**config.mk**
```make
export PLATFORM = asap7
export DESIGN_NAME = hazard_ctrl
export DESIGN_NICKNAME = d
export VERILOG_FILES = /design/src/rtl/hazard_pkg.sv /design/src/rtl/hazard_ctrl_forward_sel.sv /design/src/rtl/hazard_ctrl.sv
export SDC_FILE = /design/constraint.sdc
export NUM_CORES = 1
export LEC_CHECK = 0
export ABC_AREA = 1
export BUFFER_PORTS_ARGS = -buffer_cell BUFx4_ASAP7_75t_R
export CAP_MARGIN = 10
export CORE_ASPECT_RATIO = 0.8
export CORE_MARGIN = 0.75
export CORE_UTILIZATION = 43
export CORNER = TC
export DETAILED_ROUTE_END_ITERATION = 10
export HOLD_SLACK_MARGIN = 12.0
export PLACE_DENSITY = 0.79
export SETUP_SLACK_MARGIN = 20.0
export SKIP_CTS_REPAIR_TIMING = 1
export SYNTH_ARGS = -nofsm -noshare
export SYNTH_HDL_FRONTEND = slang
export SYNTH_HIERARCHICAL = 1
export SYNTH_MINIMUM_KEEP_SIZE = 0
export SYNTH_SLANG_ARGS = --single-unit
```
**constraint.sdc**
```tcl
# times in ps, capacitances in fF
create_clock -name clk -period 390 [get_ports clk]
set_input_delay 97.5 -clock clk [delete_from_list [all_inputs] [get_ports clk]]
set_output_delay 97.5 -clock clk [all_outputs]
set_load 1 [all_outputs]
```
**src/rtl/hazard_pkg.sv**
```systemverilog
// Shared types and constants for the pipeline hazard controller:
// FSM state encoding, forward-select codes and the load result-source code.
package hazard_pkg;

    typedef enum logic [1:0] {
        RUN  = 2'b00,
        WAIT = 2'b01,
        ERR  = 2'b10
    } hz_state_e;

    localparam logic [1:0] FWD_RF          = 2'b00;
    localparam logic [1:0] FWD_W           = 2'b01;
    localparam logic [1:0] FWD_M           = 2'b10;
    localparam logic [1:0] RESULT_SRC_LOAD = 2'b01;

endpackage

```
**src/rtl/hazard_ctrl_forward_sel.sv**
```systemverilog
// One ALU operand forward select. The M stage wins over W because it holds
// the younger write to the same register.
module forward_sel
    import hazard_pkg::*;
(
    input  logic [4:0] RsE,
    input  logic [4:0] RdM,
    input  logic       RegWriteM,
    input  logic [4:0] RdW,
    input  logic       RegWriteW,
    output logic [1:0] sel
);

    always_comb begin
        sel = FWD_RF;
        if (RegWriteM && (RdM != 5'd0) && (RdM == RsE))
            sel = FWD_M;
        else if (RegWriteW && (RdW != 5'd0) && (RdW == RsE))
            sel = FWD_W;
    end

endmodule

```
**src/rtl/hazard_ctrl.sv**
```systemverilog
// Pipeline hazard controller: forwarding, load-use bubble, branch flush and
// memory-wait stall with timeout. Define HAZARD_PERF_CNT_EN for the stall/flush counters.
module hazard_ctrl
    import hazard_pkg::*;
#(
    parameter int TIMEOUT = 255,
    parameter int CNT_W   = 32
) (
    input  logic             clk,
    input  logic             rst_n,
    input  logic [4:0]       Rs1D,
    input  logic [4:0]       Rs2D,
    input  logic [4:0]       Rs1E,
    input  logic [4:0]       Rs2E,
    input  logic [4:0]       RdE,
    input  logic [1:0]       ResultSrcE,
    input  logic             PCSrcE,
    input  logic             RegWriteM,
    input  logic [4:0]       RdM,
    input  logic             RegWriteW,
    input  logic [4:0]       RdW,
    input  logic             MemReqM,
    input  logic             MemReadyM,
    output logic             StallF,
    output logic             StallD,
    output logic             StallE,
    output logic             StallM,
    output logic             FlushD,
    output logic             FlushE,
    output logic [1:0]       ForwardAE,
    output logic [1:0]       ForwardBE,
    output logic             mem_timeout,
    output logic [CNT_W-1:0] stall_cycles,
    output logic [CNT_W-1:0] flush_events
);

    localparam int WCNT_W = (TIMEOUT < 2) ? 1 : $clog2(TIMEOUT + 1);
    localparam logic [WCNT_W-1:0] WCNT_LAST = WCNT_W'(TIMEOUT - 1);

    hz_state_e         state, state_nxt;
    logic [WCNT_W-1:0] wcnt, wcnt_nxt;
    logic [1:0]        fwd_a, fwd_b;
    logic              lw_stall, mem_stall, hold;

    forward_sel u_fwd_a (
        .RsE(Rs1E), .RdM(RdM), .RegWriteM(RegWriteM),
        .RdW(RdW), .RegWriteW(RegWriteW), .sel(fwd_a)
    );
    forward_sel u_fwd_b (
        .RsE(Rs2E), .RdM(RdM), .RegWriteM(RegWriteM),
        .RdW(RdW), .RegWriteW(RegWriteW), .sel(fwd_b)
    );

    assign lw_stall  = (ResultSrcE == RESULT_SRC_LOAD) && (RdE != 5'd0) &&
                       ((RdE == Rs1D) || (RdE == Rs2D));
    assign mem_stall = MemReqM && !MemReadyM;
    assign hold      = mem_stall || (state == ERR);

    always_ff @(posedge clk or negedge rst_n) begin
        if (!rst_n) begin
            state <= RUN;
            wcnt  <= '0;
        end else begin
            state <= state_nxt;
            wcnt  <= wcnt_nxt;
        end
    end

    // Wait counter counts WAIT cycles; ERR once TIMEOUT of them pass unanswered.
    always_comb begin
        state_nxt = state;
        wcnt_nxt  = wcnt;
        case (state)
            RUN: begin
                if (mem_stall) begin
                    state_nxt = WAIT;
                    wcnt_nxt  = '0;
                end
            end
            WAIT: begin
                wcnt_nxt = wcnt + WCNT_W'(1);
                if (MemReadyM)
                    state_nxt = RUN;
                else if (wcnt == WCNT_LAST)
                    state_nxt = ERR;
            end
            ERR:     state_nxt = ERR;
            default: state_nxt = RUN;
        endcase
    end

    assign mem_timeout = (state == ERR);

    // A held pipeline keeps the branch in E, so PCSrcE is naturally deferred.
    always_comb begin
        StallF    = 1'b0;
        StallD    = 1'b0;
        StallE    = 1'b0;
        StallM    = 1'b0;
        FlushD    = 1'b0;
        FlushE    = 1'b0;
        ForwardAE = FWD_RF;
        ForwardBE = FWD_RF;
        if (rst_n) begin
            ForwardAE = fwd_a;
            ForwardBE = fwd_b;
            if (hold) begin
                StallF = 1'b1;
                StallD = 1'b1;
                StallE = 1'b1;
                StallM = 1'b1;
            end else if (PCSrcE) begin
                FlushD = 1'b1;
                FlushE = 1'b1;
            end else if (lw_stall) begin
                StallF = 1'b1;
                StallD = 1'b1;
                FlushE = 1'b1;
            end
        end
    end

`ifdef HAZARD_PERF_CNT_EN
    always_ff @(posedge clk or negedge rst_n) begin
        if (!rst_n) begin
            stall_cycles <= '0;
            flush_events <= '0;
        end else begin
            if (StallF && !(&stall_cycles))
                stall_cycles <= stall_cycles + CNT_W'(1);
            if (FlushE && !(&flush_events))
                flush_events <= flush_events + CNT_W'(1);
        end
    end
`else
    assign stall_cycles = '0;
    assign flush_events = '0;
`endif

endmodule

```
==> summary.md, run 1 <==
| Metric | Value |
|---|---|
| Total Wirelength | `418 um` |
| Die W | `around 10 um` |
| Worst Hold Slack | `55.6 ps` |
| Hold path depth | `1` |
| Row count | `24` |
| Routed Antenna Nets | `0` |
| CORE AREA | `54.6 um2` |
| # DRC | `0` |
| R2r startpoint | `wcnt[1]` |
| Kind of critical path | `input pin to output port` |
| Vias in the first global route | `1,814` |
| Die Ht | `8.27 um` |
| Vias per cell | `4.98` |
| Status | `finished, final reports clean` |
| GRT overflow | `0` |
| Power per cell area | `2790 nW/um2` |
| Syn Area/Cell | `0.112 um2` |
| M3 routed WL | `174 um` |
| I/O pins | `119` |
| Wire length on M2 | `147 um` |
| Layout cell share with drive strength beyond 1 | `0.367` |
| Final setup fails | `0` |
| Crit path max-delay cell type | `XOR2x2` |
| Post-Synthesis Cells | `220` |
| CP max stage delay | `36 ps` |
| YS warnings | `34` |
| Worst hold start | `wcnt[7]` |
| Leakage | `21.9 nW` |
| RSZ-0062 raised after global routing | `false` |
| Measured slew at the worst slew-check pin | `60.1 ps` |
| Final period util | `0.907` |
| Slew margin rel. | `0.812` |
| CP Launch Type | `input pin` |
| CP cell instances | `BUFx4, XOR2x2, NOR3x1, NAND3x1, NOR2x2, AND2x2, BUFx4` |
| Worst Hold End | `wcnt[7]` |
| CP Max Fanout | `4` |
| IO Port Bufs | `54` |
| GRT Total Usage | `0.0619` |
| Period minus WS final | `between 300 and 400 ps` |
| DRT iter0 DRCs | `10` |
| CTS root buf | `BUFx2` |
| Worst R2R End | `wcnt[5]` |
| Pin count of the biggest net entering global routing | `17` |
| R2r setup slk | `171 ps` |
| Area growth syn-to-layout | `22.2%` |
| DR WL/cell | `1.26 um` |
| Final hold viol count | `0` |
| WL M4 | `roughly 50 um` |
| Slew Limit Fails | `0` |
| CTS sink cnt | `10` |
| Critical Path End Type | `output port` |
| Ant diodes | `0` |
| Initial core utilization | `0.452` |
| Register area share after synthesis | `0.154` |
| Worst hold-check path type | `flop to flop` |
| Critical path arrival | `around 260 ps` |
| Vias post-DR | `roughly 1,600` |
| Reg2reg path depth | `5` |
| Synth Cell Area | `24.7 um2` |
| Placer Congestion | `between 0.5 and 0.6` |
| Setup_tns | `0 ps` |
| Final nets | `329` |
| CTS Buf Count | `3` |
| Dpl hpwl | `approximately 400 um` |
| Drt pass-1 iters | `2` |
| Max IR drop VDD | `slightly below 0.9 mV` |
| H-tree depth | `1` |
| Post-layout util | `0.552` |
| Layout Skew | `2.18 ps` |
| Peak Freq | `about 2.8 GHz` |
| Clk buf depth | `2` |
| Clock Latency Late Sink | `38 ps` |
| CTS tree | `done` |
| Reg clk slew, reported paths | `17 ps` |
| WP data required | `293 ps` |
| Max_cap viols | `0` |
| Netlist cell types | `30` |
| Crit-path most repeated cell | `BUFx4` |
| Design Power | `approximately 0.000084 W` |
| Flop and latch count out of synthesis | `10` |
| Die area | `slightly above 80 um2` |
| First-pass GRT wire length | `676 um` |
critical path, delay by kind of cell:
kind                   cells  cell delay, ps
AND/OR/NAND/NOR            4              71
buffers and inverters      2              51
XOR/XNOR                   1              36
cells by family (layout without fill, tap and decap cells):
| logic type | Yosys count | count (layout) | synth area share |
|---|---|---|---|
| compound gates | 28 | 28 | 0.130 |
| xor+xnor | 28 | 28 | 0.187 |
| buf+inv | 90 | 81 | 0.238 |
| flops | 10 | 10 | 0.154 |
| other cells | 2 | 74 | 0.00355 |
| simple gates | 62 | 62 | 0.288 |
state kept, by name, indices dropped and copies added (netlist names):
name,flops
state,2
wcnt,8
per-stage QoR:
stage               setup WS, ps  instance area (um2)  std cells
floorplan                   77.0                 27.8        292
detailed placement          36.4                 29.9        328
global placement            38.2                 29.9        328
finish                      36.4                 30.1        331
global route                31.5                 30.1        331
CTS                         36.5                 30.1        331
power by group:
group	internal, W	switching, W
logic	0.0000245	0.0000246
clock network	0.00000789	0.00000877
registers	0.0000182	0
synth_stat cells:
master | count | area, um2
AND3x1 | 1 | 0.0875
NOR3x2 | 2 | 0.583
OA21x2 | 4 | 0.408
NOR3x1 | 3 | 0.481
AND4x1 | 1 | 0.102
AOI21x1 | 6 | 0.700
DFFASRHQNx1 | 10 | 3.79
NOR2x1 | 19 | 1.66
OAI21x1 | 7 | 0.816
NAND2x1 | 12 | 1.05
AOI22x1 | 1 | 0.146
BUFx2 | 66 | 4.81
TIEHIx1 | 1 | 0.0437
NAND3x1 | 3 | 0.481
XNOR2x2 | 9 | 1.44
OR2x2 | 1 | 0.0875
NAND2x2 | 3 | 0.437
OR3x1 | 3 | 0.262
NOR2x2 | 4 | 0.583
INVx1 | 23 | 1.01
AO32x1 | 2 | 0.233
TIELOx1 | 1 | 0.0437
XOR2x2 | 11 | 1.76
AND2x2 | 8 | 0.700
AO21x1 | 5 | 0.437
XNOR2x1 | 8 | 1.40
AO22x2 | 2 | 0.292
AOI211x1 | 1 | 0.175
NAND3x2 | 2 | 0.583
INVx2 | 1 | 0.0583
routing by layer:
metal | vias up | share of wire | track usage
M7 | - | 0 | 0
M6 | 0 | 0 | 0
M5 | 0 | 0.11 | 0.0343
M4 | 72 | 0.12 | 0.0398
M3 | 143 | 0.42 | 0.114
M2 | 777 | 0.35 | 0.117
M1 | 656 | - | -
worst max path at each step:
stage | slack (ps) | end | startpoint | cells past startpoint
3_3_place_gp | 38 | ForwardAE[0] | RdW[2] | 7
2_1_floorplan | 77 | StallF | Rs1D[0] | 6
5_1_grt | 31 | ForwardBE[0] | RdW[2] | 7
4_1_cts | 36 | ForwardAE[0] | RdW[2] | 7
6_report | 36 | ForwardAE[0] | RdW[2] | 7
3_5_place_dp | 36 | ForwardAE[0] | RdW[2] | 7
layout by cell type, fill, tap and decap left out, types with 9 or more instances in the layout:
cell type    count
NOR2x1          19
INVx1           23
DFFASRHQNx1     10
NAND2x1         12
TIELOx1         64
TIEHIx1         10
XOR2x2          11
BUFx4           54
XNOR2x2          9
cell type report:
type | count | area, um2
repair buffers | 54 | 5.51
flip-flops and latches | 10 | 3.79
fillers | 302 | 24.5
clock buffers | 3 | 0.219
multi-input cells | 118 | 14.9
inverters | 24 | 1.06
well taps | 48 | 1.40
tie cells | 74 | 3.24
Note: power is estimated with default switching activity, not from simulation.
==> inputs of run 2 (changes only) <==
Settings changed: CAP_MARGIN 10 to default.
Clock period 390 ps to 392 ps, I/O delays scaled along.
==> run 2 against run 1 <==
Clock power hardly changed. Final cell count stayed put. Largest power group unchanged. Critical endpoint unchanged. Via count is 0.79% lower. Die area stayed put. Global-route usage is 0.12 points higher. Register-to-register slack better by 2 ps. Combinational power hardly changed.
==> summary.md, run 2 (same netlist as run 1, synthesis figures left out) <==
| Metric | Value |
|---|---|
| DRT iter0 DRCs | `9 (was 10)` |
| WP data required | `294 ps (was 293 ps)` |
| CP top delay family | `simple AND/OR/NAND/NOR gates (unchanged)` |
| Kind of critical path | `input pin to output port (unchanged)` |
| CTS tree | `done (unchanged)` |
| Critical Path End Type | `output port (unchanged)` |
| Reg area | `3.79 um2 (unchanged)` |
| Layout cell share with drive strength beyond 1 | `0.367 (unchanged)` |
| CP Max Fanout | `4 (unchanged)` |
| Multi-input gate area | `14.9 um2 (unchanged)` |
| Max reg flops | `8 (unchanged)` |
| CTS Buf Count | `3 (unchanged)` |
| Fin cells | `331 (unchanged)` |
| Slew Limit Fails | `0 (unchanged)` |
| Die Ht | `8.27 um (unchanged)` |
| Fill count | `297 (was 302)` |
| Design Power | `0.0000837 W (was 0.0000840 W)` |
| Final hold viol count | `0 (unchanged)` |
| Peak Freq | `2.82 GHz` |
| Dpl cell area | `29.9 um2 (unchanged)` |
| R2r startpoint | `wcnt[1] (unchanged)` |
| Final setup fails | `0 (unchanged)` |
| Setup slack after layout | `37.8 ps (was 36.4 ps)` |
| CTS root buf | `BUFx2 (unchanged)` |
| Layout Skew | `2.52 ps (was 2.18 ps)` |
| Worst hold start | `wcnt[7] (unchanged)` |
| GRT Total Usage | `0.0631 (was 0.0619)` |
| Routed Antenna Nets | `0 (unchanged)` |
| Crit path max-delay cell type | `XOR2x2 (unchanged)` |
| RSZ-0062 raised after global routing | `false (unchanged)` |
| CP cell instances | `BUFx4, XOR2x2, NOR3x1, NAND3x1, NOR2x2, AND2x2, BUFx4 (unchanged)` |
| M3 routed WL | `175 um (was 174 um)` |
| Commonest non-fill, non-tap cell in the layout | `TIELOx1 (unchanged)` |
| Max IR drop VDD | `0.866 mV (was 0.867 mV)` |
| Pin count of the biggest net entering global routing | `17 (unchanged)` |
| Final nets | `329 (unchanged)` |
| CP max stage delay | `37 ps (was 36 ps)` |
| Vias per cell | `4.94 (was 4.98)` |
| Critical path arrival | `256 ps (about the same)` |
| Highest metal used | `M5 (unchanged)` |
| Critical path buffers and inverters | `2 (unchanged)` |
| Largest Register | `wcnt (unchanged)` |
| Placer Congestion | `0.526 (about the same)` |
| Status | `finished, final reports clean (unchanged)` |
| Leakage | `21.9 nW (unchanged)` |
| Max_cap viols | `0 (unchanged)` |
| Die area | `82.5 um2 (unchanged)` |
| Vias in the first global route | `1,781 (was 1,814)` |
| GRT overflow | `0 (unchanged)` |
| Worst slack, placed | `38.3 ps (was 36.4 ps)` |
| Largest regs | `wcnt: 8 flops, state: 2 flops (unchanged)` |
| Die W | `9.97 um (unchanged)` |
| CP Launch Type | `input pin (unchanged)` |
| First-pass GRT wire length | `680 um (was 676 um)` |
| CORE AREA | `54.6 um2 (unchanged)` |
| Initial core utilization | `0.452 (unchanged)` |
| Clk buf depth | `2 (unchanged)` |
| Reg clk slew, reported paths | `17 ps (about the same)` |
| Clock Latency Late Sink | `38 ps (about the same)` |
| Setup_tns | `0 ps (unchanged)` |
| Wire length on M2 | `144 um (was 147 um)` |
| DR WL/cell | `1.27 um (was 1.26 um)` |
| Period minus WS final | `354 ps` |
| Power per cell area | `2780 nW/um2 (was 2790 nW/um2)` |
| Cells after DPL | `328 (unchanged)` |
| CTS sink cnt | `10 (unchanged)` |
| Drt pass-1 iters | `3 (was 2)` |
| H-tree depth | `1 (unchanged)` |
| Worst hold-check path type | `flop to flop (unchanged)` |
| IO Port Bufs | `54 (unchanged)` |
| Setup crit start | `RdW[2] (unchanged)` |
| Vias post-DR | `1,635 (was 1,648)` |
| Final period util | `0.904` |
| Total Wirelength | `422 um (was 418 um)` |
| # DRC | `0 (unchanged)` |
| I/O pins | `119 (unchanged)` |
| Ant diodes | `0 (unchanged)` |
| WL M4 | `54 um (was 50 um)` |
| Slew margin rel. | `0.814 (was 0.812)` |
| Dpl hpwl | `400 um (was 394 um)` |
| Row count | `24 (unchanged)` |
| Finished Cell Area | `30.1 um2 (unchanged)` |
| Area growth syn-to-layout | `22.2% (unchanged)` |
| Crit-path most repeated cell | `BUFx4 (unchanged)` |
| Most frequent cells in the layout | `64 x TIELOx1, 54 x BUFx4, 23 x INVx1 (unchanged)` |
| Measured slew at the worst slew-check pin | `59.4 ps (was 60.1 ps)` |
-- run 2: area by class of cell --
class,instances,area share
clock buffer,3,0.00726
tie,74,0.107
tap,48,0.0464
inverter,24,0.0353
timing repair buffer,54,0.183
sequential,10,0.126
multi-input combinational,118,0.495
-- run 2: where the power goes --
group / switching [W] / internal [W]
clock: 0.00000880 / 0.00000786
combinational: 0.0000245 / 0.0000244
sequential: 0 / 0.0000181
-- run 2: path summary, 6_finish.rpt --
check                      depth (start not counted)           end  slack [ps]
max                                                7  ForwardAE[0]          38
max in group asynchronous                          1       wcnt[0]         317
min                                                1       wcnt[7]          55
min reg2reg                                        1       wcnt[7]          55
min in group asynchronous                          1       wcnt[5]          61
max reg2reg                                        5       wcnt[5]         172
-- run 2: worst reg2reg max path: stages (launching register included) --
cell and delay, ps:
DFFASRHQNx1 79, NOR2x2 26, NAND2x2 23, NOR2x2 18
XOR2x2 36, AO22x2 20
-- run 2: per-stage QoR --
step	hold WS (ps)	utilization
after floorplan	54.8	-
after detailed placement	56.6	0.548
after CTS	56.0	0.552
final	55.4	0.552
after global routing	57.6	0.552
after global placement	55.8	0.548
-- run 2: layer usage --
layer  up-vias  global-route usage
M1         655                   -
M2         767               0.119
M3         141               0.114
M4          72              0.0423
M5           0              0.0354
M6           0                   0
M7           -                   0
==> inputs of run 3 (changes only) <==
Settings changed: CORE_UTILIZATION 43 to 46, PLACE_DENSITY 0.79 to 0.83.
==> run 3 against run 2 <==
Power is 12% higher. Wire length up 1.4%. Final area is 0.58% higher. Non-clock buffer count stayed put. Clock skew rose by 0.39 ps. Core utilization increased by 2.2 points. Final cell count grew 0.30%. Register-to-register slack hardly changed. Combinational power barely moved. Flip-flop and latch count did not move. Largest power group unchanged.
==> summary.md, run 3 (same netlist as run 1, synthesis figures left out) <==
| Metric | Value |
|---|---|
| Layout cell share with drive strength beyond 1 | `0.370 (was 0.367)` |
| Busiest grt layer | `M2 (unchanged)` |
| Slew Limit Fails | `0 (unchanged)` |
| Reg clk slew, reported paths | `20 ps (was 17 ps)` |
| CTS Buf Count | `3 (unchanged)` |
| CP Max Fanout | `4 (unchanged)` |
| DRT iter0 DRCs | `13 (was 9)` |
| Max_cap viols | `0 (unchanged)` |
| Row count | `24 (unchanged)` |
| M2 usage | `0.133 (was 0.119)` |
| Reg2reg path depth | `5 (unchanged)` |
| Leakage | `22.1 nW (was 21.9 nW)` |
| Pin count of the biggest net entering global routing | `17 (unchanged)` |
| Worst hold-check path type | `flop to flop (unchanged)` |
| Final hold viol count | `0 (unchanged)` |
| CTS root buf | `BUFx2 (unchanged)` |
| Fin cells | `332 (was 331)` |
| Clk buf depth | `2 (unchanged)` |
| Initial core utilization | `0.467 (was 0.452)` |
| R2r setup slk | `174 ps (was 172 ps)` |
| Max reg flops | `8 (unchanged)` |
| Cells after DPL | `328 (unchanged)` |
| Die area | `78.0 um2 (was 82.5 um2)` |
| Hold path depth | `1 (unchanged)` |
| DR WL/cell | `1.29 um (was 1.27 um)` |
| Ant diodes | `0 (unchanged)` |
| Measured slew at the worst slew-check pin | `60.5 ps (was 59.4 ps)` |
| Routed Antenna Nets | `0 (unchanged)` |
| Setup_tns | `0 ps (unchanged)` |
| Power per cell area | `3090 nW/um2 (was 2780 nW/um2)` |
| Worst hold start | `wcnt[7] (unchanged)` |
| Max IR drop VDD | `0.859 mV (was 0.866 mV)` |
| Clock Latency Late Sink | `40 ps (was 38 ps)` |
| # DRC | `0 (unchanged)` |
| Largest regs | `wcnt: 8 flops, state: 2 flops (unchanged)` |
| RSZ-0062 raised after global routing | `false (unchanged)` |
| I/O pins | `119 (unchanged)` |
| Commonest non-fill, non-tap cell in the layout | `TIELOx1 (unchanged)` |
| Total Wirelength | `428 um (was 422 um)` |
| CTS tree | `done (unchanged)` |
| Largest Register | `wcnt (unchanged)` |
| Die W | `9.69 um (was 9.97 um)` |
| CP Launch Type | `input pin (unchanged)` |
| Most frequent cells in the layout | `64 x TIELOx1, 54 x BUFx4, 23 x INVx1 (unchanged)` |
| Worst R2R End | `wcnt[5] (unchanged)` |
| Status | `finished, final reports clean (unchanged)` |
| Dpl hpwl | `400 um (about the same)` |
| Vias post-DR | `1,684 (was 1,635)` |
| H-tree depth | `1 (unchanged)` |
| Final nets | `329 (unchanged)` |
| Placer Congestion | `0.520 (was 0.526)` |
| Final period util | `0.904 (about the same)` |
| CTS sink cnt | `10 (unchanged)` |
| Critical path arrival | `256 ps (about the same)` |
| Layout Skew | `2.92 ps (was 2.52 ps)` |
| Area growth syn-to-layout | `22.9% (was 22.2%)` |
| Period minus WS final | `354 ps (about the same)` |
| Drt pass-1 iters | `2 (was 3)` |
| IO Port Bufs | `54 (unchanged)` |
| R2r startpoint | `wcnt[1] (unchanged)` |
| Kind of critical path | `input pin to output port (unchanged)` |
| Vias in the first global route | `1,827 (was 1,781)` |
| Worst Hold End | `wcnt[7] (unchanged)` |
| WP data required | `294 ps (about the same)` |
| GRT Total Usage | `0.0699 (was 0.0631)` |
| Peak Freq | `2.82 GHz (about the same)` |
| Critical Path End Type | `output port (unchanged)` |
| GRT overflow | `0 (unchanged)` |
| GR Layer Usage M4 | `0.0354 (was 0.0423)` |
| Vias per cell | `5.07 (was 4.94)` |
| M3 usage | `0.130 (was 0.114)` |
| Die Ht | `8.05 um (was 8.27 um)` |
| First-pass GRT wire length | `710 um (was 680 um)` |
| Final setup fails | `0 (unchanged)` |
| Slew margin rel. | `0.811 (was 0.814)` |
| CORE AREA | `52.8 um2 (was 54.6 um2)` |
==> run 3: cell count changes in the layout (fill, tap and decap cells not counted) <==
cell   change
BUFx8      +1
==> run 3: report_power, final <==
part / internal [W] / switching, W / leakage (nW)
Sequential: 0.0000180 / 0 / 1.53
Clock: 0.0000163 / 0.0000104 / 0.443
Combinational: 0.0000244 / 0.0000246 / 20.2
==> run 3: worst max-delay path by stage <==
stage | startpoint | endpoint | cells past startpoint
6_report | RdW[1] | ForwardAE[0] | 7
3_5_place_dp | RdW[1] | ForwardAE[0] | 7
5_1_grt | RdW[1] | ForwardAE[0] | 7
4_1_cts | RdW[1] | ForwardAE[0] | 7
3_3_place_gp | RdW[2] | ForwardAE[0] | 7
2_1_floorplan | Rs1D[0] | StallF | 6
==> run 3: layout make-up <==
class	instances	area, um2
clock buffer	4	0.394
inverter	24	1.06
sequential	10	3.79
tie	74	3.24
multi-input combinational	118	14.9
tap	48	1.40
fill	290	22.5
timing repair buffer	54	5.51
==> run 3: per-stage QoR <==
| step | util | hold WS (ps) | total power, W | instance area [um2] | setup slack, ps |
|---|---|---|---|---|---|
| after floorplan | - | 54.8 | 0.0000584 | 27.8 | 78.0 |
| after global placement | 0.566 | 57.1 | 0.0000668 | 29.9 | 39.2 |
| after detailed placement | 0.566 | 59.3 | 0.0000672 | 29.9 | 37.3 |
| after CTS | 0.574 | 57.0 | 0.0000940 | 30.3 | 37.3 |
| after global routing | 0.574 | 55.2 | 0.0000982 | 30.3 | 33.6 |
| final | 0.574 | 57.0 | 0.0000937 | 30.3 | 37.6 |
==> run 3: worst max-delay path: stages <==
cell	delay, ps
BUFx4	26
XOR2x2	36
NOR2x1	14
NAND3x1	24
NOR2x2	12
AND2x2	20
BUFx4	25
==> run 3: layer usage <==
metal | wire length, um | part of all wire | vias up
M1 | - | - | 658
M2 | 141 | 0.33 | 806
M4 | 47 | 0.11 | 78
M5 | 53 | 0.12 | 0
M7 | 0 | 0 | -
M3 | 185 | 0.43 | 142
M6 | 0 | 0 | 0
